This design was run with modified .lib files in place of the original ASAP7 PDK's. Gate delays, capacitances and power were changed (see the excerpt below), so these are not the results of the original ASAP7. The PDK's .lef, .gds and wire RC files are unchanged.

## config.mk

```make
export PLATFORM = asap7
export DESIGN_NAME = booth_seq_mult
export DESIGN_NICKNAME = d
export VERILOG_FILES = /design/src/rtl/booth_pkg.sv /design/src/rtl/booth_step.sv /design/src/rtl/booth_seq_mult.sv
export SDC_FILE = /design/constraint.sdc
export NUM_CORES = 1
export LEC_CHECK = 0
export BC_NLDM_LIB_FILES = /design/modified/asap7sc7p5t_AO_RVT_FF_nldm_211120.lib /design/modified/asap7sc7p5t_INVBUF_RVT_FF_nldm_220122.lib /design/modified/asap7sc7p5t_OA_RVT_FF_nldm_211120.lib /design/modified/asap7sc7p5t_SIMPLE_RVT_FF_nldm_211120.lib /design/modified/asap7sc7p5t_SEQ_RVT_FF_nldm_220123.lib
export CAP_MARGIN = 20
export CELL_PAD_IN_SITES_DETAIL_PLACEMENT = 1
export CELL_PAD_IN_SITES_GLOBAL_PLACEMENT = 1
export CORE_MARGIN = 2.5
export CORE_UTILIZATION = 48
export CORNER = BC
export CTS_BUF_LIST = BUFx4_ASAP7_75t_R BUFx8_ASAP7_75t_R BUFx16f_ASAP7_75t_R
export CTS_CLUSTER_DIAMETER = 8
export CTS_CLUSTER_SIZE = 14
export DETAILED_ROUTE_END_ITERATION = 8
export DONT_BUFFER_PORTS = 1
export HOLD_SLACK_MARGIN = 2.0
export MAX_ROUTING_LAYER = M5
export PLACE_DENSITY = 0.82
export REMOVE_ABC_BUFFERS = 1
export SETUP_SLACK_MARGIN = 2.0
export SYNTH_ARGS = -nofsm -noshare
export SYNTH_HDL_FRONTEND = slang
export SYNTH_SLANG_ARGS = --single-unit
```

## constraint.sdc

```tcl
# times in ps, capacitances in fF
create_clock -name clock -period 789 [get_ports clock]
set_input_delay 157.8 -clock clock [delete_from_list [all_inputs] [get_ports clock]]
set_output_delay 157.8 -clock clock [all_outputs]
set_load 5 [all_outputs]
```

## src/rtl/booth_pkg.sv

```systemverilog
// ---------------------------------------------------------------------------
// booth_pkg
// Shared types and helpers for the sequential radix-2 Booth multiplier.
//   state_t     : controller states (IDLE, RUN)
//   booth_op_t  : action selected by the Booth pair {Q[0], q_1}
//   clog2       : elaboration-time ceiling log2 used to size counters
//   booth_decode: maps the Booth pair to an add/subtract/no-op action
// ---------------------------------------------------------------------------
package booth_pkg;

    typedef enum logic {
        IDLE = 1'b0,
        RUN  = 1'b1
    } state_t;

    typedef enum logic [1:0] {
        NOP = 2'd0,
        ADD = 2'd1,
        SUB = 2'd2
    } booth_op_t;

    // Ceiling log2.
    // Callers pass N+1 so that the counter is wide enough to hold the value N.
    function automatic int clog2(input int value);
        int result;
        int remaining;
        result    = 0;
        remaining = value - 1;
        while (remaining > 0) begin
            result    = result + 1;
            remaining = remaining >> 1;
        end
        return result;
    endfunction

    // Radix-2 Booth recoding.
    // The pair 10 starts a run of ones, so the multiplicand is subtracted.
    // The pair 01 ends a run of ones, so it is added back.
    // The pairs 00 and 11 sit inside a run of zeros or ones, so nothing happens.
    function automatic booth_op_t booth_decode(input logic q0, input logic q_1);
        booth_op_t op;
        case ({q0, q_1})
            2'b10:   op = SUB;
            2'b01:   op = ADD;
            default: op = NOP;
        endcase
        return op;
    endfunction

endpackage

```

## src/rtl/booth_step.sv

```systemverilog
// ---------------------------------------------------------------------------
// booth_step
// One combinational radix-2 Booth iteration: conditional add/subtract of the
// multiplicand into the accumulator, then an arithmetic right shift of the
// whole {acc, q, q_1} chain by one bit.
//   Parameter N : extended operand width (accumulator and multiplicand are
//                 N+1 bits, the multiplier register is N bits)
//   acc_in      : accumulator before the step, N+1 bits
//   q_in        : multiplier/low-product register before the step, N bits
//   q_1_in      : Booth history bit before the step
//   m           : extended multiplicand, N+1 bits
//   acc_out     : accumulator after add/sub and shift
//   q_out       : multiplier register after shift
//   q_1_out     : history bit after shift (the old q_in[0])
// ---------------------------------------------------------------------------
module booth_step
    import booth_pkg::*;
#(
    parameter int N = 9
) (
    input  logic [N:0]   acc_in,
    input  logic [N-1:0] q_in,
    input  logic         q_1_in,
    input  logic [N:0]   m,
    output logic [N:0]   acc_out,
    output logic [N-1:0] q_out,
    output logic         q_1_out
);

    booth_op_t  op;
    logic [N:0] sum;

    // Pick the Booth action from the current pair and form the updated accumulator.
    // The accumulator is one bit wider than the extended operand.
    // Because of that guard bit, the subtraction cannot overflow.
    always_comb begin
        op  = booth_decode(q_in[0], q_1_in);
        sum = acc_in;
        case (op)
            ADD:     sum = acc_in + m;
            SUB:     sum = acc_in - m;
            default: sum = acc_in;
        endcase
    end

    // Arithmetic right shift of the concatenated {sum, q, q_1} chain.
    // The accumulator MSB is replicated to preserve the sign.
    assign acc_out = {sum[N], sum[N:1]};
    assign q_out   = {sum[0], q_in[N-1:1]};
    assign q_1_out = q_in[0];

endmodule

```

## src/rtl/booth_seq_mult.sv

```systemverilog
// ---------------------------------------------------------------------------
// booth_seq_mult
// Multi-cycle radix-2 Booth multiplier with configurable width, signed or
// unsigned operation and a start/busy/done handshake. One Booth step is done
// per clock; the product stays registered until the next operation finishes.
//   Parameter WIDTH : operand width, 2..32
//   clock           : rising-edge clock
//   reset_n         : synchronous active-low reset
//   start           : request pulse, accepted only while idle
//   signed_mode     : 1 = two's complement operands, 0 = unsigned
//   a, b            : multiplicand and multiplier, captured on accepted start
//   busy            : high while iterating
//   done            : one-cycle completion pulse; p valid from this cycle on
//   p               : 2*WIDTH product register
// ---------------------------------------------------------------------------
module booth_seq_mult
    import booth_pkg::*;
#(
    parameter int WIDTH = 8
) (
    input  logic               clock,
    input  logic               reset_n,
    input  logic               start,
    input  logic               signed_mode,
    input  logic [WIDTH-1:0]   a,
    input  logic [WIDTH-1:0]   b,
    output logic               busy,
    output logic               done,
    output logic [2*WIDTH-1:0] p
);

    localparam int N  = WIDTH + 1;
    localparam int CW = clog2(N + 1);

    state_t       state;
    logic [CW-1:0] count;
    logic [N:0]   m_reg;
    logic [N:0]   acc;
    logic [N-1:0] q_reg;
    logic         q_1;

    logic [N:0]   a_ext;
    logic [N-1:0] b_ext;
    logic [N:0]   acc_next;
    logic [N-1:0] q_next;
    logic         q_1_next;

    // Widen the operands before capture.
    // In signed mode the sign bits are replicated; otherwise zeros are added.
    // The extra zero bit lets an unsigned operand behave as a positive
    // two's complement value. The Booth core can then always treat its
    // inputs as signed.
    // The multiplicand gets one more guard bit to match the accumulator width.
    always_comb begin
        a_ext = signed_mode ? {{2{a[WIDTH-1]}}, a} : {2'b00, a};
        b_ext = signed_mode ? {b[WIDTH-1], b}      : {1'b0, b};
    end

    booth_step #(
        .N(N)
    ) u_step (
        .acc_in (acc),
        .q_in   (q_reg),
        .q_1_in (q_1),
        .m      (m_reg),
        .acc_out(acc_next),
        .q_out  (q_next),
        .q_1_out(q_1_next)
    );

    // Controller and datapath registers.
    // IDLE waits for start, then captures the operands and loads the
    // iteration count.
    // RUN commits one Booth step per edge.
    // The step that takes count from 1 to 0 is the last one. On that step
    // the low 2*WIDTH bits of the final {acc, q} are written to p and done
    // is pulsed.
    // A start that arrives during RUN is simply not looked at.
    always_ff @(posedge clock) begin
        if (!reset_n) begin
            state <= IDLE;
            busy  <= 1'b0;
            done  <= 1'b0;
            p     <= '0;
            count <= '0;
            m_reg <= '0;
            acc   <= '0;
            q_reg <= '0;
            q_1   <= 1'b0;
        end else begin
            case (state)
                IDLE: begin
                    done <= 1'b0;
                    if (start) begin
                        m_reg <= a_ext;
                        acc   <= '0;
                        q_reg <= b_ext;
                        q_1   <= 1'b0;
                        count <= CW'(N);
                        busy  <= 1'b1;
                        state <= RUN;
                    end
                end
                RUN: begin
                    acc   <= acc_next;
                    q_reg <= q_next;
                    q_1   <= q_1_next;
                    count <= count - CW'(1);
                    if (count == CW'(1)) begin
                        p     <= {acc_next[2*WIDTH-N-1:0], q_next};
                        done  <= 1'b1;
                        busy  <= 1'b0;
                        state <= IDLE;
                    end
                end
                default: begin
                    state <= IDLE;
                    busy  <= 1'b0;
                    done  <= 1'b0;
                end
            endcase
        end
    end

endmodule
```

## asap7_excerpts/config.mk

```make
# From asap7/config.mk (excerpt)
# The design's config.mk overrides what is set with ?=.
export DONT_USE_CELLS          = *x1p*_ASAP7* *xp*_ASAP7*
export DONT_USE_CELLS          += SDF* ICG*
export MIN_ROUTING_LAYER       ?= M2
export MIN_CLK_ROUTING_LAYER   ?= M4
export MAX_ROUTING_LAYER       ?= M7
```

## asap7_excerpts/tech.lef

```lef
# From asap7/lef/asap7_tech_1x_201209.lef (excerpt)
LAYER M1
  TYPE ROUTING ;
  DIRECTION VERTICAL ;
  PITCH 0.036 ;
  WIDTH 0.018 ;
END M1
LAYER M2
  TYPE ROUTING ;
  DIRECTION HORIZONTAL ;
  WIDTH 0.018 ;
  PITCH 0.045 0.036 ;
END M2
LAYER M3
  TYPE ROUTING ;
  DIRECTION VERTICAL ;
  PITCH 0.036 ;
  WIDTH 0.018 ;
END M3
LAYER M4
  TYPE ROUTING ;
  DIRECTION HORIZONTAL ;
  PITCH 0.048 ;
  WIDTH 0.024 ;
END M4
LAYER M5
  TYPE ROUTING ;
  DIRECTION VERTICAL ;
  PITCH 0.048 ;
  WIDTH 0.024 ;
END M5
LAYER M6
  TYPE ROUTING ;
  DIRECTION HORIZONTAL ;
  PITCH 0.064 ;
  WIDTH 0.032 ;
END M6
LAYER M7
  TYPE ROUTING ;
  DIRECTION VERTICAL ;
  PITCH 0.064 ;
  WIDTH 0.032 ;
  TYPE ROUTING ;
  DIRECTION VERTICAL ;
END M7
# From asap7/lef/asap7sc7p5t_28_R_1x_220121a.lef (excerpt)
SITE asap7sc7p5t
  CLASS CORE ;
  SIZE 0.054 BY 0.270 ;
END asap7sc7p5t
```

## asap7_excerpts/setRC.tcl

```tcl
# From asap7/setRC.tcl (excerpt)
# kohm/um and fF/um, for estimates until the routed wires are extracted.
set_layer_rc -layer M2 -resistance 4.62311E-02 -capacitance 1.84542E-01
set_layer_rc -layer M3 -resistance 3.63251E-02 -capacitance 1.53955E-01
set_layer_rc -layer M4 -resistance 2.03083E-02 -capacitance 1.89434E-01
set_layer_rc -layer M5 -resistance 1.93005E-02 -capacitance 1.71593E-01
set_layer_rc -layer M6 -resistance 1.18619E-02 -capacitance 1.76146E-01
set_layer_rc -layer M7 -resistance 1.25311E-02 -capacitance 1.47030E-01
set_wire_rc -signal -resistance 3.23151E-02 -capacitance 1.73323E-01
set_wire_rc -clock -resistance 5.13971E-02 -capacitance 1.44549E-01
```

## asap7_excerpts/modified/cells.lib

```liberty
/* Modified .lib (not the original ASAP7 values) */
/* Excerpt of the modified library that the flow read. Cells: for some kinds of gate, the type with
   the most total area after synthesis of the first run. It also covers part of the worst setup path
   after synthesis of the first run. Delay tables are given for some arcs of that path, cut to the
   rows and columns near its slews and loads. Where several tables fit an arc's edges, the slowest
   sets its delay; tables that set no delay on this path are left out. The other tables are samples,
   cut to their first index points. Units and nominal conditions, the same in each file, are given
   once. Other cells, attributes and tables are omitted. */
/* /design/modified/asap7sc7p5t_AO_RVT_FF_nldm_211120.lib (modified) */
library (asap7sc7p5t_AO_RVT_FF_nldm_211120) {
  delay_model : table_lookup;
  capacitive_load_unit (1,ff);
  leakage_power_unit : "1pW";
  time_unit : "1ps";
  voltage_unit : "1V";
  nom_voltage : 0.77;
  lu_table_template (delay_template_7x7_x1) {
    variable_1 : input_net_transition;
    variable_2 : total_output_net_capacitance;
  }
  cell (AO21x1_ASAP7_75t_R) {
    area : 0.08748;
    leakage_power () {
      value : 51.6695;
    }
    pin (Y) {
      direction : output;
      function : "(A1 * A2) + (B)";
      timing () {
        related_pin : "A1";
        timing_sense : positive_unate;
        timing_type : combinational;
        cell_fall (delay_template_7x7_x1) {
          index_1 ("10, 20, 40");
          index_2 ("0.72, 1.44, 2.88, 5.76");
          values ( \
            "23.6244, 26.8985, 32.5803, 42.9735", \
            "27.9389, 31.2398, 36.9323, 47.3337", \
            "34.2514, 37.6266, 43.4825, 54.0513" \
          );
        }
      }
    }
    pin (A1) {
      direction : input;
      capacitance : 0.545607;
      rise_capacitance : 0.545607;
      fall_capacitance : 0.538205;
    }
    pin (A2) {
      direction : input;
      capacitance : 0.558072;
      rise_capacitance : 0.558072;
      fall_capacitance : 0.557921;
    }
    pin (B) {
      direction : input;
      capacitance : 0.558327;
      rise_capacitance : 0.5516;
      fall_capacitance : 0.558327;
    }
  }
}
/* /design/modified/asap7sc7p5t_INVBUF_RVT_FF_nldm_220122.lib (modified) */
library (asap7sc7p5t_INVBUF_RVT_FF_nldm_211120) {
  lu_table_template (delay_template_7x7_x1) {
    variable_1 : input_net_transition;
    variable_2 : total_output_net_capacitance;
  }
  power_lut_template (power_template_7x7_x1) {
    variable_1 : input_transition_time;
    variable_2 : total_output_net_capacitance;
  }
  cell (BUFx2_ASAP7_75t_R) {
    area : 0.0729;
    leakage_power () {
      value : 55.6663;
    }
    pin (Y) {
      direction : output;
      function : "A";
      timing () {
        related_pin : "A";
        timing_sense : positive_unate;
        timing_type : combinational;
        cell_rise (delay_template_7x7_x1) {
          index_1 ("5, 10");
          index_2 ("1.44, 2.88, 5.76");
          values ( \
            "12.9613, 15.2973, 19.4394", \
            "14.5188, 16.8487, 20.9934" \
          );
        }
      }
    }
    pin (A) {
      direction : input;
      capacitance : 0.744384;
      rise_capacitance : 0.744384;
      fall_capacitance : 0.743951;
    }
  }
  cell (INVx1_ASAP7_75t_R) {
    area : 0.04374;
    leakage_power () {
      value : 23.4837;
    }
    pin (Y) {
      direction : output;
      function : "!A";
      internal_power () {
        related_pin : "A";
        rise_power (power_template_7x7_x1) {
          index_1 ("5, 10, 20");
          index_2 ("0.72, 1.44");
          values ( \
            "0.160797, 0.165606", \
            "0.15482, 0.157715", \
            "0.156908, 0.158039" \
          );
        }
      }
    }
    pin (A) {
      direction : input;
      capacitance : 0.717902;
      rise_capacitance : 0.717862;
      fall_capacitance : 0.717902;
    }
  }
  cell (INVx2_ASAP7_75t_R) {
    area : 0.05832;
    pin (Y) {
      direction : output;
      function : "!A";
      timing () {
        related_pin : "A";
        timing_sense : negative_unate;
        timing_type : combinational;
        cell_fall (delay_template_7x7_x1) {
          index_1 ("40, 80");
          index_2 ("2.88, 5.76");
          values ( \
            "12.8804, 18.7439", \
            "16.2682, 24.0613" \
          );
        }
      }
    }
    pin (A) {
      direction : input;
      capacitance : 1.38647;
      rise_capacitance : 1.38546;
      fall_capacitance : 1.38647;
    }
  }
}
/* /design/modified/asap7sc7p5t_OA_RVT_FF_nldm_211120.lib (modified) */
library (asap7sc7p5t_OA_RVT_FF_nldm_211120) {
  lu_table_template (delay_template_7x7_x1) {
    variable_1 : input_net_transition;
    variable_2 : total_output_net_capacitance;
  }
  power_lut_template (power_template_7x7_x1) {
    variable_1 : input_transition_time;
    variable_2 : total_output_net_capacitance;
  }
  cell (OA211x2_ASAP7_75t_R) {
    area : 0.11664;
    leakage_power () {
      value : 81.3038;
    }
    pin (Y) {
      direction : output;
      function : "(A1 * B * C) + (A2 * B * C)";
      internal_power () {
        related_pin : "C";
        when : "(!A1 * A2 * B)";
        rise_power (power_template_7x7_x1) {
          index_1 ("5, 10");
          index_2 ("1.44, 2.88");
          values ( \
            "0.198334, 0.203519", \
            "0.196495, 0.201504" \
          );
        }
      }
    }
    pin (A1) {
      direction : input;
      capacitance : 0.476226;
      rise_capacitance : 0.472242;
      fall_capacitance : 0.476226;
    }
    pin (A2) {
      direction : input;
      capacitance : 0.501969;
      rise_capacitance : 0.501659;
      fall_capacitance : 0.501969;
    }
    pin (B) {
      direction : input;
      capacitance : 0.384575;
      rise_capacitance : 0.384575;
      fall_capacitance : 0.378656;
    }
    pin (C) {
      direction : input;
      capacitance : 0.39359;
      rise_capacitance : 0.39359;
      fall_capacitance : 0.386445;
    }
  }
  cell (OAI22x1_ASAP7_75t_R) {
    area : 0.1458;
    pin (Y) {
      direction : output;
      function : "(!A1 * !A2) + (!B1 * !B2)";
      timing () {
        related_pin : "B1";
        timing_sense : negative_unate;
        timing_type : combinational;
        when : "(A1 * A2 * !B2)";
        cell_rise (delay_template_7x7_x1) {
          index_1 ("5, 10, 20");
          index_2 ("1.44, 2.88, 5.76");
          values ( \
            "13.4664, 18.0276, 27.0729", \
            "14.9238, 19.5085, 28.5274", \
            "17.6693, 22.3629, 31.5228" \
          );
        }
      }
    }
    pin (A1) {
      direction : input;
      capacitance : 1.05392;
      rise_capacitance : 1.03954;
      fall_capacitance : 1.05392;
    }
    pin (A2) {
      direction : input;
      capacitance : 1.17497;
      rise_capacitance : 1.17497;
      fall_capacitance : 1.17412;
    }
    pin (B1) {
      direction : input;
      capacitance : 0.971863;
      rise_capacitance : 0.970649;
      fall_capacitance : 0.971863;
    }
    pin (B2) {
      direction : input;
      capacitance : 1.09935;
      rise_capacitance : 1.09935;
      fall_capacitance : 1.08487;
    }
  }
}
/* /design/modified/asap7sc7p5t_SIMPLE_RVT_FF_nldm_211120.lib (modified) */
library (asap7sc7p5t_SIMPLE_RVT_FF_nldm_250407) {
  lu_table_template (delay_template_7x7) {
    variable_1 : input_net_transition;
    variable_2 : total_output_net_capacitance;
  }
  cell (AND2x2_ASAP7_75t_R) {
    area : 0.08748;
    cell_leakage_power : 71.2838;
    leakage_power () {
      value : 71.2838;
    }
    pin (Y) {
      direction : output;
      function : "(A * B)";
    }
    pin (A) {
      direction : input;
      capacitance : 0.531595;
      rise_capacitance : 0.531595;
      fall_capacitance : 0.520982;
    }
    pin (B) {
      direction : input;
      capacitance : 0.54239;
      rise_capacitance : 0.541571;
      fall_capacitance : 0.54239;
    }
  }
  cell (AND5x1_ASAP7_75t_R) {
    area : 0.11664;
    pin (Y) {
      direction : output;
      function : "(A * B * C * D * E)";
      timing () {
        related_pin : "E";
        timing_sense : positive_unate;
        timing_type : combinational;
        cell_rise (delay_template_7x7) {
          index_1 ("5, 10, 20, 40, 80");
          index_2 ("5.76, 11.52");
          values ( \
            "53.6397, 73.3719", \
            "54.4325, 74.1629", \
            "55.6875, 75.4169", \
            "57.5472, 77.3439", \
            "59.9394, 79.9612" \
          );
        }
      }
    }
    pin (A) {
      direction : input;
      capacitance : 0.531834;
      rise_capacitance : 0.530079;
      fall_capacitance : 0.531834;
    }
    pin (B) {
      direction : input;
      capacitance : 0.489777;
      rise_capacitance : 0.489777;
      fall_capacitance : 0.480254;
    }
    pin (C) {
      direction : input;
      capacitance : 0.488448;
      rise_capacitance : 0.488448;
      fall_capacitance : 0.478076;
    }
    pin (D) {
      direction : input;
      capacitance : 0.488146;
      rise_capacitance : 0.488146;
      fall_capacitance : 0.477205;
    }
    pin (E) {
      direction : input;
      capacitance : 0.526781;
      rise_capacitance : 0.526781;
      fall_capacitance : 0.515023;
    }
  }
  cell (FAx1_ASAP7_75t_R) {
    area : 0.20412;
    pin (CON) {
      direction : output;
      function : "(!A * !B) + (!A * !CI) + (!B * !CI)";
      timing () {
        related_pin : "CI";
        timing_sense : negative_unate;
        timing_type : combinational;
        when : "(A * !B)";
        cell_fall (delay_template_7x7) {
          index_1 ("10, 20");
          index_2 ("1.44, 2.88");
          values ( \
            "21.2384, 29.4276", \
            "25.3531, 33.5646" \
          );
        }
      }
    }
    pin (SN) {
      direction : output;
      function : "(A * B * !CI) + (A * !B * CI) + (!A * B * CI) + (!A * !B * !CI)";
    }
    pin (A) {
      direction : input;
      capacitance : 1.81852;
      rise_capacitance : 1.81852;
      fall_capacitance : 1.81685;
    }
    pin (B) {
      direction : input;
      capacitance : 1.99536;
      rise_capacitance : 1.99245;
      fall_capacitance : 1.99536;
    }
    pin (CI) {
      direction : input;
      capacitance : 1.46965;
      rise_capacitance : 1.46765;
      fall_capacitance : 1.46965;
    }
  }
  cell (MAJx2_ASAP7_75t_R) {
    area : 0.13122;
    cell_leakage_power : 95.3158;
    leakage_power () {
      value : 95.3158;
    }
    pin (Y) {
      direction : output;
      function : "(A * B) + (A * C) + (B * C)";
    }
    pin (A) {
      direction : input;
      capacitance : 0.587479;
      rise_capacitance : 0.587479;
      fall_capacitance : 0.587207;
    }
    pin (B) {
      direction : input;
      capacitance : 1.11312;
      rise_capacitance : 1.10329;
      fall_capacitance : 1.11312;
    }
    pin (C) {
      direction : input;
      capacitance : 0.958583;
      rise_capacitance : 0.956314;
      fall_capacitance : 0.958583;
    }
  }
  cell (NAND2x1_ASAP7_75t_R) {
    area : 0.08748;
    cell_leakage_power : 29.2091;
    leakage_power () {
      value : 29.2091;
    }
    pin (Y) {
      direction : output;
      function : "(!A) + (!B)";
      timing () {
        related_pin : "A";
        timing_sense : negative_unate;
        timing_type : combinational;
        cell_rise (delay_template_7x7) {
          index_1 ("5, 10, 20");
          index_2 ("0.72, 1.44");
          values ( \
            "8.53043, 10.7329", \
            "10.3334, 12.549", \
            "13.5237, 16.16" \
          );
        }
      }
    }
    pin (A) {
      direction : input;
      capacitance : 1.20846;
      rise_capacitance : 1.20846;
      fall_capacitance : 1.17075;
    }
    pin (B) {
      direction : input;
      capacitance : 1.21022;
      rise_capacitance : 1.20841;
      fall_capacitance : 1.21022;
    }
  }
  cell (NOR2x1_ASAP7_75t_R) {
    area : 0.08748;
    cell_leakage_power : 27.065;
    leakage_power () {
      value : 27.065;
    }
    pin (Y) {
      direction : output;
      function : "(!A * !B)";
      timing () {
        related_pin : "A";
        timing_sense : negative_unate;
        timing_type : combinational;
        cell_rise (delay_template_7x7) {
          index_1 ("5, 10");
          index_2 ("0.72, 1.44, 2.88");
          values ( \
            "12.6306, 16.1471, 23.025", \
            "14.8993, 18.5281, 25.4404" \
          );
        }
      }
    }
    pin (A) {
      direction : input;
      capacitance : 1.00228;
      rise_capacitance : 0.96853;
      fall_capacitance : 1.00228;
    }
    pin (B) {
      direction : input;
      capacitance : 1.01585;
      rise_capacitance : 1.01585;
      fall_capacitance : 1.01405;
    }
  }
  cell (OR3x1_ASAP7_75t_R) {
    area : 0.08748;
    cell_leakage_power : 58.2454;
    leakage_power () {
      value : 58.2454;
    }
    pin (Y) {
      direction : output;
      function : "(A) + (B) + (C)";
    }
    pin (A) {
      direction : input;
      capacitance : 0.810582;
      rise_capacitance : 0.810582;
      fall_capacitance : 0.809059;
    }
    pin (B) {
      direction : input;
      capacitance : 0.760352;
      rise_capacitance : 0.74581;
      fall_capacitance : 0.760352;
    }
    pin (C) {
      direction : input;
      capacitance : 0.801372;
      rise_capacitance : 0.785122;
      fall_capacitance : 0.801372;
    }
  }
  cell (OR5x1_ASAP7_75t_R) {
    area : 0.11664;
    pin (Y) {
      direction : output;
      function : "(A) + (B) + (C) + (D) + (E)";
      timing () {
        related_pin : "D";
        timing_sense : positive_unate;
        timing_type : combinational;
        cell_rise (delay_template_7x7) {
          index_1 ("10, 20, 40");
          index_2 ("0.72, 1.44");
          values ( \
            "16.6974, 19.1059", \
            "19.8492, 22.2256", \
            "24.436, 26.8695" \
          );
        }
      }
    }
    pin (A) {
      direction : input;
      capacitance : 0.703502;
      rise_capacitance : 0.703502;
      fall_capacitance : 0.701141;
    }
    pin (B) {
      direction : input;
      capacitance : 0.647873;
      rise_capacitance : 0.633744;
      fall_capacitance : 0.647873;
    }
    pin (C) {
      direction : input;
      capacitance : 0.645388;
      rise_capacitance : 0.630573;
      fall_capacitance : 0.645388;
    }
    pin (D) {
      direction : input;
      capacitance : 0.645891;
      rise_capacitance : 0.629926;
      fall_capacitance : 0.645891;
    }
    pin (E) {
      direction : input;
      capacitance : 0.696445;
      rise_capacitance : 0.679463;
      fall_capacitance : 0.696445;
    }
  }
  cell (XNOR2x2_ASAP7_75t_R) {
    area : 0.16038;
    pin (Y) {
      direction : output;
      function : "(A * B) + (!A * !B)";
      timing () {
        related_pin : "B";
        timing_sense : non_unate;
        timing_type : combinational;
        cell_rise (delay_template_7x7) {
          index_1 ("10, 20");
          index_2 ("1.44, 2.88, 5.76");
          values ( \
            "29.1423, 32.1789, 37.6285", \
            "32.6723, 35.707, 41.1608" \
          );
        }
      }
    }
    pin (A) {
      direction : input;
      capacitance : 1.2554;
      rise_capacitance : 1.24796;
      fall_capacitance : 1.2554;
    }
    pin (B) {
      direction : input;
      capacitance : 1.17663;
      rise_capacitance : 1.17663;
      fall_capacitance : 1.06513;
    }
  }
  cell (XOR2x2_ASAP7_75t_R) {
    area : 0.16038;
    cell_leakage_power : 118.29;
    leakage_power () {
      value : 118.29;
    }
    pin (Y) {
      direction : output;
      function : "(A * !B) + (!A * B)";
    }
    pin (A) {
      direction : input;
      capacitance : 1.15516;
      rise_capacitance : 1.06571;
      fall_capacitance : 1.15516;
    }
    pin (B) {
      direction : input;
      capacitance : 1.25482;
      rise_capacitance : 1.25482;
      fall_capacitance : 1.24723;
    }
  }
}
/* /design/modified/asap7sc7p5t_SEQ_RVT_FF_nldm_220123.lib (modified) */
library (asap7sc7p5t_SEQ_RVT_FF_nldm_220123) {
  lu_table_template (delay_template_7x7) {
    variable_1 : input_net_transition;
    variable_2 : total_output_net_capacitance;
  }
  power_lut_template (passive_power_template_7x1) {
    variable_1 : input_transition_time;
  }
  cell (DFFHQNx1_ASAP7_75t_R) {
    area : 0.2916;
    leakage_power () {
      value : 106.996;
    }
    pin (QN) {
      direction : output;
      function : "IQN";
      timing () {
        related_pin : "CLK";
        timing_sense : non_unate;
        timing_type : rising_edge;
        cell_rise (delay_template_7x7) {
          index_1 ("5, 10, 20");
          index_2 ("2.88, 5.76, 11.52");
          values ( \
            "57.4194, 69.7268, 91.2705", \
            "59.4975, 71.8326, 93.3939", \
            "63.0054, 75.3149, 96.8568" \
          );
        }
      }
    }
    pin (CLK) {
      direction : input;
      capacitance : 0.642072;
      rise_capacitance : 0.636462;
      fall_capacitance : 0.642072;
      internal_power () {
        when : "(!D * !QN)";
        fall_power (passive_power_template_7x1) {
          index_1 ("5, 10");
          values ( \
            "0.649645, 0.644401" \
          );
        }
      }
    }
    pin (D) {
      direction : input;
      capacitance : 0.76426;
      rise_capacitance : 0.76426;
      fall_capacitance : 0.761685;
    }
    ff (IQN,IQNN) {
      clocked_on : "CLK";
      next_state : "!D";
    }
  }
}
```

Results with the modified .lib:
# [Yosys cells after proc, flatten, opt, wreduce, memory -nomap -nowiden]
# Cells that the tools add are included.
[totals] reg_bits=53 input_bits=20 out_inout_bits=18 elab_cells=43
[classes] add_sub_neg=3 n_eq_ne=7 mux=20 bitwise=1 n_reduce_logical=3
[ops] operator="$pmux W10 S2" n=2
[ops] operator="$mux W10" n=2
[ops] operator="$mux W9" n=2
[ops] operator="$pmux W9 S2" n=1
[ops] operator="$add A10 B10 Y10" n=1
[ops] operator="$sub A10 B10 Y10" n=1
[ops] operator="$pmux W1 S2" n=4
[ops] operator="$pmux W4 S2" n=1
[ops] operator="$mux W1" n=6
[ops] operator="$reduce_and A2 Y1" n=3
[ops] operator="$eq A2 B1 Y1 const B" n=2
[ops] operator="$eq A2 B2 Y1 const B" n=2
[ops] operator="$eq A4 B1 Y1 const B" n=1
[ops] operator="$mux W4" n=1
[ops] operator="$pmux W2 S2" n=1
[ops] operator="$sub A4 B1 Y4 const B" n=1
[ops] operator="$ne A2 B1 Y1 const B" n=1
[ops] operator="$ne A2 B2 Y1 const B" n=1
[ops] operator="$not A1 Y1" n=1

# [Logic depth before layout (Yosys ltp)]
# Gate-level depths: netlist of the first run.
[logic_depth] ltp_word=5 depth_mapped=11 ltp_nobuf=11

# [Hierarchy]
# From an unflattened synthesis of the first run, not the netlist that was laid out.
[unflattened] hier_cells=389 hier_area_um2=47.924
[modules_own_cells] module="booth_seq_mult" instances=1 cells_each=243 area_each_um2=32.076 seq_area_each_um2=15.163
[modules_own_cells] module="booth_step" instances=1 cells_each=146 area_each_um2=15.848 seq_area_each_um2=0.000

# [Least setup slack after synthesis of the first run]
# Ideal clock, no wire load.
[synth_path] path_kind="register to register" startpoint="reg q_reg[0]" endpoint="reg acc[7]" setup_time_ps=19.5 arrival_ps=398.5 required_time_ps=769.5 setup_slack_ps=371.0 stages_incl_launch_ff=12 path_buffers=0 period_less_slack_ps=418.0 path_cell_list="DFFHQNx1 -> INVx2 -> AO21x1 -> XNOR2x2 -> FAx1 -> MAJx2 -> OAI22x1 -> OR5x1 -> AND5x1 -> XNOR2x1 -> AND5x1 -> AO221x2"
[synth_via] elab_chain_cells=5 elab_cells_between_ends=7 classes_between="4 x eq/ne; 3 x mux"
[synth_lines] element="from (decl)" line_no="booth_seq_mult.sv:39" rtl="logic [N-1:0] q_reg;"
[synth_lines] element="from (signal assigned)" line_no="booth_seq_mult.sv:97" rtl="q_reg <= b_ext;"
[synth_lines] element="from (signal assigned)" line_no="booth_seq_mult.sv:106" rtl="q_reg <= q_next;"
[synth_lines] element="$eq A2 B1 Y1 / $eq A2 B2 Y1 (equally long branches)" line_no="booth_pkg.sv:42" rtl="case ({q0, q_1})"
[synth_lines] element="$pmux W2 S2 *" line_no="booth_pkg.sv:42"
[synth_lines] element="$eq A2 B2 Y1 / $eq A2 B1 Y1 (equally long branches)" line_no="booth_step.sv:39" rtl="case (op)"
[synth_lines] element="$pmux W10 S2 *" line_no="booth_step.sv:39"
[synth_lines] element="$pmux W10 S2 *" line_no="booth_seq_mult.sv:91" rtl="case (state)"
[synth_lines] element="to (signal assigned)" line_no="booth_seq_mult.sv:105" rtl="acc <= acc_next;"
[synth_lines] element="to (decl)" line_no="booth_seq_mult.sv:38" rtl="logic [N:0] acc;"
# Mark *: on every way between the ends. The rest lies on a longest branch, timed or not.
# A chain may end at the register's enable or synchronous reset.

# [Final worst setup path of the first run]
# Ends and elaborated chain as after synthesis.

# [Cells and area after synthesis of the first run, for the excerpt's cell types]
[synth_cell_usage] cell="DFFHQNx1" n=51 area_um2=14.872
[synth_cell_usage] cell="OA211x2" n=28 area_um2=3.266
[synth_cell_usage] cell="INVx1" n=54 area_um2=2.362
[synth_cell_usage] cell="NAND2x1" n=26 area_um2=2.274
[synth_cell_usage] cell="OAI22x1" n=15 area_um2=2.187
[synth_cell_usage] cell="XOR2x2" n=11 area_um2=1.764
[synth_cell_usage] cell="XNOR2x2" n=8 area_um2=1.283
[synth_cell_usage] cell="AND2x2" n=13 area_um2=1.137
[synth_cell_usage] cell="AO21x1" n=12 area_um2=1.050
[synth_cell_usage] cell="OR3x1" n=11 area_um2=0.962
[synth_cell_usage] cell="BUFx2" n=12 area_um2=0.875
[synth_cell_usage] cell="MAJx2" n=4 area_um2=0.525
[synth_cell_usage] cell="NOR2x1" n=6 area_um2=0.525
[synth_cell_usage] cell="AND5x1" n=2 area_um2=0.233
[synth_cell_usage] cell="OR5x1" n=2 area_um2=0.233
[synth_cell_usage] cell="FAx1" n=1 area_um2=0.204
[synth_cell_usage] cell="INVx2" n=1 area_um2=0.058
[synth_cell_usage] cell="other types (24)" n=68 area_um2=7.990
[synth_cell_usage] cell="total" n=325 area_um2=41.801

# [Cell delays on the worst setup path before layout of the first run]
# Ideal clock, no wire load.
[synth_path_start] path_kind="register to register" launch_clk_at_ps=0.0
[synth_arcs] cell="DFFHQNx1" pins="CLK->QN" edges="rise->rise" input_slew_ps=0.0 output_load_fF=7.00 arc_delay_ps=72.3
[synth_arcs] cell="INVx2" pins="A->Y" edges="rise->fall" input_slew_ps=66.1 output_load_fF=2.98 arc_delay_ps=15.3
[synth_arcs] cell="AO21x1" pins="A1->Y" edges="fall->fall" input_slew_ps=20.2 output_load_fF=1.63 arc_delay_ps=32.1
[synth_arcs] cell="XNOR2x2" pins="B->Y" edges="fall->rise" input_slew_ps=17.8 output_load_fF=1.47 arc_delay_ps=32.0
[synth_arcs] cell="FAx1" pins="CI->CON" edges="rise->fall" input_slew_ps=12.8 output_load_fF=2.27 arc_delay_ps=27.1
[synth_arcs] cell="MAJx2" pins="B->Y" edges="fall->fall" input_slew_ps=46.2 output_load_fF=3.13 arc_delay_ps=47.1
[synth_arcs] cell="OAI22x1" pins="B1->Y" edges="fall->rise" input_slew_ps=18.9 output_load_fF=2.04 arc_delay_ps=19.3
[synth_arcs] cell="OR5x1" pins="D->Y" edges="rise->rise" input_slew_ps=32.6 output_load_fF=0.53 arc_delay_ps=22.1
[synth_arcs] cell="AND5x1" pins="E->Y" edges="rise->rise" input_slew_ps=8.0 output_load_fF=1.95 arc_delay_ps=41.1
[synth_arcs] cell="XNOR2x1" pins="B->Y" edges="rise->rise" input_slew_ps=24.0 output_load_fF=1.74 arc_delay_ps=26.1
[synth_arcs] cell="AND5x1" pins="E->Y" edges="rise->rise" input_slew_ps=24.7 output_load_fF=0.46 arc_delay_ps=38.0
[synth_arcs] cell="AO221x2" pins="C->Y" edges="rise->rise" input_slew_ps=14.0 output_load_fF=0.76 arc_delay_ps=26.2
[synth_capture] arrival_ps=398.5 required_time_ps=769.5 setup_slack_ps=371.0

Results with the modified .lib:
==> flow_summary.ini, run 1 <==
[flow_run]
cap_violations = 0

[power]
ir_worst_vdd_uv = 1380
p_comb_share_pct = 33.3
switchingPower_uw = 88.7
p_leak_uw = 0.0189
power_density_mw_per_mm2 = 5570
power_frac_seq_pct = 41.0
p_int_uw = 155
pwr-share-clk_pct = 25.6
swShare_pct = 36.4

[drt]
wl_um = 831
viasPerCell = 7.06
drc_errors = 0
drtAntennaViolNets = 0
m3_length_um = 400
dr.pass1.iters = 3
routedWlPerCell_um = 2.15
wl_m2_um = 328
highest_layer = M5
vias = 2727
drt-initial-drc-count = 57
wl_m4_um = 67

[timing]
final.min_clock_period_ps = 438
finalSetupViolations = 0
tns_ps = 0
worst_pin_slew_ps = 148
rsz0062_at_grt = false
max_freq_mhz = 2290
report.final.slew_viol_count = 0
finClkSkew_ps = 4.54
hold_viol = 0
relSlewSlack_pct = 53.9
post-route-period-util_pct = 55.5

[cts]
clock_latency_ps = 49
ctsHoldBuffers = 0
post_cts.repair.setup_buffers = 0
cts_buffers = 5
clkSinkCount = 51
root_buffer = BUFx4
cts_tree = done
cts_buffer_depth = 2
htree_levels = 2
cts_resized = 0
path_clk_slew_ps = 27

[layout]
fill_cells = 586
nets = 340
final_core_util_pct = 52.9
antennaDiodeCount = 0
largest_reg_flops = 16
final_common_cell = INVx1
layout.cells.most_common_list = 54 x INVx1, 51 x DFFHQNx1, 28 x OA211x2
largest-register = p
drive_gt1_share_pct = 32.2
area_growth_pct = 4.71

[floorplan]
die_w_um = 14.3
fp.dieH_um = 14.3
coreArea_um2 = 82.8
die-area_um2 = 205
ios = 38
start_util_pct = 50.5
row_count = 33

[place]
port_buffers = 0
gp_congestion = 0.569
place_hpwl_um = 632

[grt]
grt_pass1_wl_um = 1310
grtUsageTotal_pct = 6.21
grt-ovfl-total = 0
grt_pass1_vias = 2560
grt_start_max_net_pins = 31

[synth]
avgSynthCellArea_um2 = 0.129
ys_ff_latch = 51
ys_seq_area_share_pct = 35.6
ys_types = 41
yosysWarnings = 1
syn-cell-area_um2 = 41.8
synth_cells = 325

[outcome]
status = finished clean

[worst_setup_path]
cp-start-kind = flop
r2r_start = q_reg[0]
reg2reg_slack_ps = 351
end_kind = flop
crit_fanout = 8
cp.arrival_ps = 473
r2r_end = acc[7]
r2r_cells = 11
critical_path_required_ps = 825
path_class = flop to flop

[hold_path]
hp-start = p[12]
min_path_type = flop to flop
worstHoldEndpoint = p[12]
hold_depth = 1
[Yosys cell counts, drive strengths merged]
master  number  area share, %
OA33         1           0.35
AOI211       1           0.42
OA31         2            1.0
NOR2         7            1.6
OA21        10            2.4
AO221        3            1.1
AOI21        2           0.56
AO32         2           0.56
AO31         1           0.56
AND3        13            2.7
OAI21        4            1.1
MAJ          4            1.3
OA211       28            7.8
DFFHQN      51             36
XNOR2        9            3.5
AND5         2           0.56
AO21        13            2.8
FA           1           0.49
AND4         2           0.52
NOR3         2           0.77
AO22         8            2.5
XOR2        11            4.2
INV         55            5.8
OR2          9            1.9
BUF         13            2.3
NAND2       26            5.4
OAI22       15            5.2
OR3         13            2.9
AND2        13            2.7
AO211        1           0.56
OR4          1           0.24
OR5          2           0.56
[power groups by stage]
stage	Combinational (µW)	Clock [µW]	Sequential (µW)
3_3_place_gp	80.0	0	103
4_1_cts	81.3	63.2	100
5_1_grt	84.8	65.5	101
2_1_floorplan	75.0	0	102
6_report	81.2	62.5	100
3_5_place_dp	81.2	0	103
[how the worst max path moves through the flow]
stage                        end  cells past startpoint      from
after global placement    acc[7]                     11  q_reg[0]
final                     acc[7]                     11  q_reg[0]
after detailed placement  acc[7]                     11  q_reg[0]
after CTS                 acc[7]                     11  q_reg[0]
after floorplan           acc[7]                     11  q_reg[0]
after global routing      acc[7]                     11  q_reg[0]
[kinds of logic (layout without fill, tap and decap cells)]
logic type	after synthesis	after routing	synth area share, %
compound gates	91	91	27.0
fa+ha+maj	5	5	1.74
flops	51	51	35.6
buf+inv	68	63	8.09
xor+xnor	20	20	7.71
simple gates	90	90	19.9
[per-stage QoR]
step	hold WS, ps	power [µW]	cells	setup slack (ps)	instance area, µm²
6_report	49.2	244	386	351	43.8
5_1_grt	50.0	251	386	338	43.8
4_1_cts	49.4	245	386	353	43.8
3_5_place_dp	48.1	185	378	355	42.8
3_3_place_gp	47.7	183	378	360	42.8
2_1_floorplan	46.6	177	312	370	40.8
[critical path, cell delays in order (launching register included)]
cell and delay, ps:
DFFHQNx1 84, INVx2 18, AO21x1 34, XNOR2x2 33
FAx1 28, MAJx2 48, OAI22x1 21, OR5x1 24
AND5x1 42, XNOR2x1 26, AND5x1 38, AO221x2 27
[routing by layer]
layer | vias to the layer above | global-route usage [%]
M5 | 0 | 1.54
M6 | 0 | -
M4 | 31 | 2.25
M2 | 1491 | 9.77
M3 | 105 | 9.63
M1 | 1100 | -
M7 | - | -
[area by class of cell]
class / count / area, µm² / area share [%]
tap: 66 / 1.92 / 4.40
clock buffer: 6 / 0.831 / 1.90
clock inverter: 2 / 0.175 / 0.400
inverter: 55 / 2.42 / 5.53
sequential: 51 / 14.9 / 34.0
multi-input combinational: 206 / 23.5 / 53.8
Power figures use the tool's default switching activity.
==> inputs of run 2 (changes only) <==
- CORE_UTILIZATION: 48 -> 45
- PLACE_DENSITY: 0.82 -> 0.81
- clock period: 789 -> 380 ps (I/O delays scaled with it)
Results with the modified .lib:
==> run 2 against run 1 <==
The flow now finishes with violations (negative setup slack). Combinational power is 140% higher. Design area increased by 4.6%. Final cell count is 6.2% higher. Critical path type unchanged. Routed wire length up 1.9%. First-iteration DRC count grew 39%. Clock skew decreased by 0.69 ps. Via count is 1.7% higher. Die area increased by 4.3%. Global-route usage hardly changed.
==> flow_summary.ini, run 2 (same netlist as run 1, synthesis figures left out) <==
[timing]
hold_viol = 0
report.final.slew_viol_count = 0
final.min_clock_period_ps = 387
worst_hold_slack_ps = 27.5
tns_ps = -6.96
rsz0062_at_grt = true
fin_ws_ps = -6.96
finClkSkew_ps = 3.85
post-route-period-util_pct = 102
max_freq_mhz = 2580
finalSetupViolations = 1
relSlewSlack_pct = 67.2
worst_pin_slew_ps = 105

[worst_setup_path]
critical_path_required_ps = 416
r2r_end = acc[7]
cp-start-kind = flop
r2r_cells = 11
cp-startpoint = q_reg[0]
cp.arrival_ps = 423
cp-endpoint = acc[7]
r2r_start = q_reg[0]
crit_fanout = 3
path_class = flop to flop
end_kind = flop
reg2reg_slack_ps = -7

[power]
power_frac_seq_pct = 39.7
ir_worst_vdd_uv = 3290
switchingPower_uw = 185
pwr-share-clk_pct = 22.5
swShare_pct = 36.3
p_comb_share_pct = 37.8
power_density_mw_per_mm2 = 11200
p_int_uw = 326
p_leak_uw = 0.0201

[outcome]
violations = negative setup slack
status = finished, violations left

[layout]
largest_reg_flops = 16
layout.cells.most_common_list = 54 x INVx1, 51 x DFFHQNx1, 28 x OA211x2
drive_gt1_share_pct = 36.8
antennaDiodeCount = 0
fill_cells = 601
nets = 362
seq_area_um2 = 14.9
area_growth_pct = 9.49
multi_input_area_um2 = 23.7
final_common_cell = INVx1
largest-register = p
stdcell_count = 410

[place]
port_buffers = 0
gp_congestion = 0.581
place_hpwl_um = 647
dpl.cell_count = 399

[floorplan]
row_count = 34
fp.dieH_um = 14.6
die_w_um = 14.6
start_util_pct = 47.6
ios = 38
coreArea_um2 = 87.7
die-area_um2 = 214

[drt]
vias = 2773
drtAntennaViolNets = 0
drt-initial-drc-count = 79
viasPerCell = 6.76
wl_um = 847
routedWlPerCell_um = 2.07
dr.pass1.iters = 3
drc_errors = 0

[grt]
grt_pass1_wl_um = 1340
grtUsageTotal_pct = 6.21
grt-ovfl-total = 0
grt_start_max_net_pins = 31
grt_pass1_vias = 2744

[cts]
path_clk_slew_ps = 25
cts_buffers = 5
cts_tree = done
root_buffer = BUFx4
ctsHoldBuffers = 0
htree_levels = 2
clkSinkCount = 51
cts_buffer_depth = 2
clock_latency_ps = 47

[flow_run]
cap_violations = 0

[hold_path]
min_path_type = input port to flop
==> run 2: cell count changes in the layout (fill, tap and decap cells not counted) <==
cell and change:
AND5x2 +1, INVx3 +1, BUFx3 +22, AND5x1 -1
BUFx8 +1, BUFx16f -1, INVx4 -1
==> run 2: repair_timing <==
| item | CTS | global route |
|---|---|---|
| gates resized for setup | 1 | 0 |
| hold endpoints to repair | 0 | 0 |
| setup buffers | 3 | 0 |
| endpoints found under the setup margin | 1 | 1 |
| pin swaps | 11 | 0 |
==> run 2: power groups by stage <==
stage	clock network, µW	logic (µW)	registers [µW]
after global placement	0	184	210
final	115	193	203
after CTS	117	194	203
after global routing	122	202	204
after detailed placement	0	187	210
after floorplan	0	156	213
==> run 2: area by class of cell <==
type,count,share of cell area [%]
Clock buffer,6,1.50
Clock inverter,2,0.350
Inverter,55,5.29
Multi-Input combinational cell,206,51.8
Sequential cell,51,32.5
Tap cell,68,4.33
Timing Repair Buffer,22,4.21
==> run 2: worst min path at each step <==
stage / endpoint / startpoint / slack [ps] / cells past startpoint
6_report: q_reg[8] / reset_n / 28 / 1
5_1_grt: q_reg[8] / reset_n / 26 / 1
4_1_cts: count[2] / reset_n / 27 / 1
3_5_place_dp: p[8] / p[8] / 48 / 1
3_3_place_gp: p[14] / p[14] / 48 / 1
2_1_floorplan: p[8] / p[8] / 47 / 1
==> run 2: stage by stage <==
stage | area, µm² | total power, µW | utilization [%] | setup slack [ps]
3_3_place_gp | 44.5 | 394 | 50.7 | -9.75
2_1_floorplan | 40.8 | 368 | - | -38.6
6_report | 45.8 | 511 | 52.2 | -6.96
3_5_place_dp | 44.5 | 397 | 50.7 | -15.0
5_1_grt | 45.8 | 528 | 52.2 | -17.9
4_1_cts | 45.8 | 514 | 52.2 | -6.80
==> run 2: metal layers <==
layer  track usage (%)  routed length, µm
M4                1.79                 55
M6                   -                  0
M7                   -                  0
M3                9.59                406
M5                1.47                 39
M2                10.3                345
==> run 2: critical path, cell delays in order (launching register included) <==
cell and delay (ps):
DFFHQNx1 62, INVx2 9, AO21x1 29, XNOR2x2 33
FAx1 26, MAJx2 42, OAI22x1 22, OR5x1 21
AND5x2 39, XNOR2x1 26, AND5x1 38, AO221x2 27
==> inputs of run 3 (changes only) <==
- ABC_AREA: not set -> 1
- CORE_UTILIZATION: 45 -> 44
- PLACE_DENSITY: 0.81 -> 0.8
Results with the modified .lib:
==> run 3 against run 2 <==
The run now ends clean. Power decreased by 5.2%. Register-to-register slack improved by 25 ps. Critical path depth increased by 1. Design area increased by 6.3%. Utilization decreased by 4.5 points. First-iteration DRC count decreased by 38%. Worst setup slack improved by 25 ps. Fmax increased by 7.0%. Count of clock-buffer cells in the layout unchanged. Critical endpoint is now acc[4]. Largest cell class unchanged.
==> flow_summary.ini, run 3 <==
[worst_setup_path]
path_class = flop to flop
reg2reg_slack_ps = 18
crit_fanout = 12
r2r_cells = 12
end_kind = flop
cp.arrival_ps = 394
cp-endpoint = acc[4]
r2r_start = q_reg[0]
critical_path_required_ps = 412
cp-start-kind = flop
cp-startpoint = q_reg[0]
r2r_end = acc[4]

[grt]
grt-ovfl-total = 0
grt_pass1_vias = 3070
grt_use_m3_pct = 9.97
top_usage_layer = M2
grt_start_max_net_pins = 23
m2_usage_pct = 10.3
grt_pass1_wl_um = 1510
grtUsagem4_pct = 2.03
grtUsageTotal_pct = 6.45

[synth]
synth.most_common_cell = INVx1
avgSynthCellArea_um2 = 0.116
ys_seq_area_share_pct = 32.2
synth_ff_type = DFFHQNx1
syn-cell-area_um2 = 46.2
synth_top_area_cell = DFFHQNx1
synth_common_cells = 93 x INVx1, 75 x NAND2x1, 51 x DFFHQNx1, 35 x OAI21x1, 21 x AO22x1
ys_async_sr_fraction_pct = 0
yosysWarnings = 1
synth_top_area_share_pct = 32.2
ys_types = 31
synth_cells = 397
yosys-top-cells-area = DFFHQNx1 32%, NAND2x1 14%, OAI21x1 8.8%
ys_ff_latch = 51

[layout]
drive_gt1_share_pct = 12.4
layout.cells.most_common_list = 93 x INVx1, 75 x NAND2x1, 51 x DFFHQNx1
area_growth_pct = 5.20
nets = 415
antennaDiodeCount = 0
largest_reg_flops = 16
stdcell_count = 469
largest-register = p
final_common_cell = INVx1

[timing]
final.min_clock_period_ps = 362
rsz0062_at_grt = false
fin_ws_ps = 18.2
relSlewSlack_pct = 73.3
tns_ps = 0
hold_viol = 0
max_freq_mhz = 2760
finalSetupViolations = 0
worst_pin_slew_ps = 85.5
post-route-period-util_pct = 95.2
report.final.slew_viol_count = 0
finClkSkew_ps = 3.68

[drt]
drt-initial-drc-count = 49
dr.pass1.iters = 4
viasPerCell = 6.48
drtAntennaViolNets = 0
vias = 3041
drc_errors = 0
routedWlPerCell_um = 1.98
wl_um = 929

[power]
power_frac_seq_pct = 41.4
p_leak_uw = 0.0185
swShare_pct = 40.2
pwr-share-clk_pct = 25.1
power_density_mw_per_mm2 = 9960
p_int_uw = 290
switchingPower_uw = 195
ir_worst_vdd_uv = 2440
p_comb_share_pct = 33.4

[floorplan]
fp.dieH_um = 15.3
row_count = 37
ios = 38
die-area_um2 = 233
start_util_pct = 45.3
die_w_um = 15.3
coreArea_um2 = 102

[place]
dpl.cell_count = 461
gp_congestion = 0.604
port_buffers = 0
dp_slack_ps = 23.0
place_hpwl_um = 747

[cts]
cts_buffer_depth = 2
clock_latency_ps = 48
path_clk_slew_ps = 26
cts_resized = 0
htree_levels = 2
root_buffer = BUFx4
clkSinkCount = 51
cts_buffers = 5
cts_tree = done
post_cts.repair.setup_buffers = 0
ctsHoldBuffers = 0

[outcome]
status = finished clean

[hold_path]
min_path_type = input port to flop

[flow_run]
cap_violations = 0
run 3: final cells by class:
| class | instances | area, µm² |
|---|---|---|
| clock inverter | 2 | 0.423 |
| clock buffer | 6 | 0.685 |
| timing repair buffer | 2 | 0.175 |
| inverter | 96 | 4.26 |
| fill | 697 | 53.3 |
| sequential | 51 | 14.9 |
| multi-input combinational | 238 | 26.1 |
| tap | 74 | 2.16 |
run 3: metal layers:
layer  part of all wire, %  wire (µm)
M2                      38        355
M3                      48        445
M4                     7.3         68
M5                     6.4         59
M6                       0          0
M7                       0          0
run 3: critical path: stages, from the launching register on:
cell and delay, ps:
DFFHQNx1 66, INVx3 11, NAND2x2 30, OAI21x1 44, XOR2x1 39, XOR2x2 41, NAND2x1 16, INVx2 8
AO21x1 28, AND2x2 23, OAI21x1 13, INVx2 8, OAI21x1 12
run 3: how the worst min path moves through the flow:
stage | end | depth (start not counted) | start | slack (ps)
after floorplan | p[11] | 1 | p[11] | 47
after global placement | p[11] | 1 | p[11] | 49
after detailed placement | p[11] | 1 | p[11] | 50
after CTS | count[2] | 1 | reset_n | 28
after global routing | m_reg[7] | 2 | a[7] | 28
final | m_reg[7] | 2 | a[7] | 28
run 3: metrics by stage:
stage | total power, µW | hold WS (ps) | cell area, µm² | utilization, %
2_1_floorplan | 355 | 47.3 | 45.2 | -
6_report | 485 | 28.3 | 48.6 | 47.7
3_3_place_gp | 368 | 48.8 | 47.5 | 46.6
5_1_grt | 500 | 28.1 | 48.6 | 47.7
3_5_place_dp | 371 | 49.6 | 47.5 | 46.6
4_1_cts | 486 | 27.6 | 48.6 | 47.7
run 3: logic make-up after synthesis:
group	share of synthesized area [%]
AO/OA/AOI/OAI	27.2
flip-flops	32.2
XOR/XNOR	3.19
adder cells (fa/ha/maj)	0.442
buffers and inverters	11.4
AND/OR/NAND/NOR	25.5
run 3: power groups by stage:
stage / Sequential (µW) / Combinational (µW) / Clock, µW
final: 201 / 162 / 122
after global routing: 202 / 171 / 128
after global placement: 208 / 160 / 0
after floorplan: 207 / 149 / 0
after detailed placement: 208 / 162 / 0
after CTS: 201 / 163 / 122
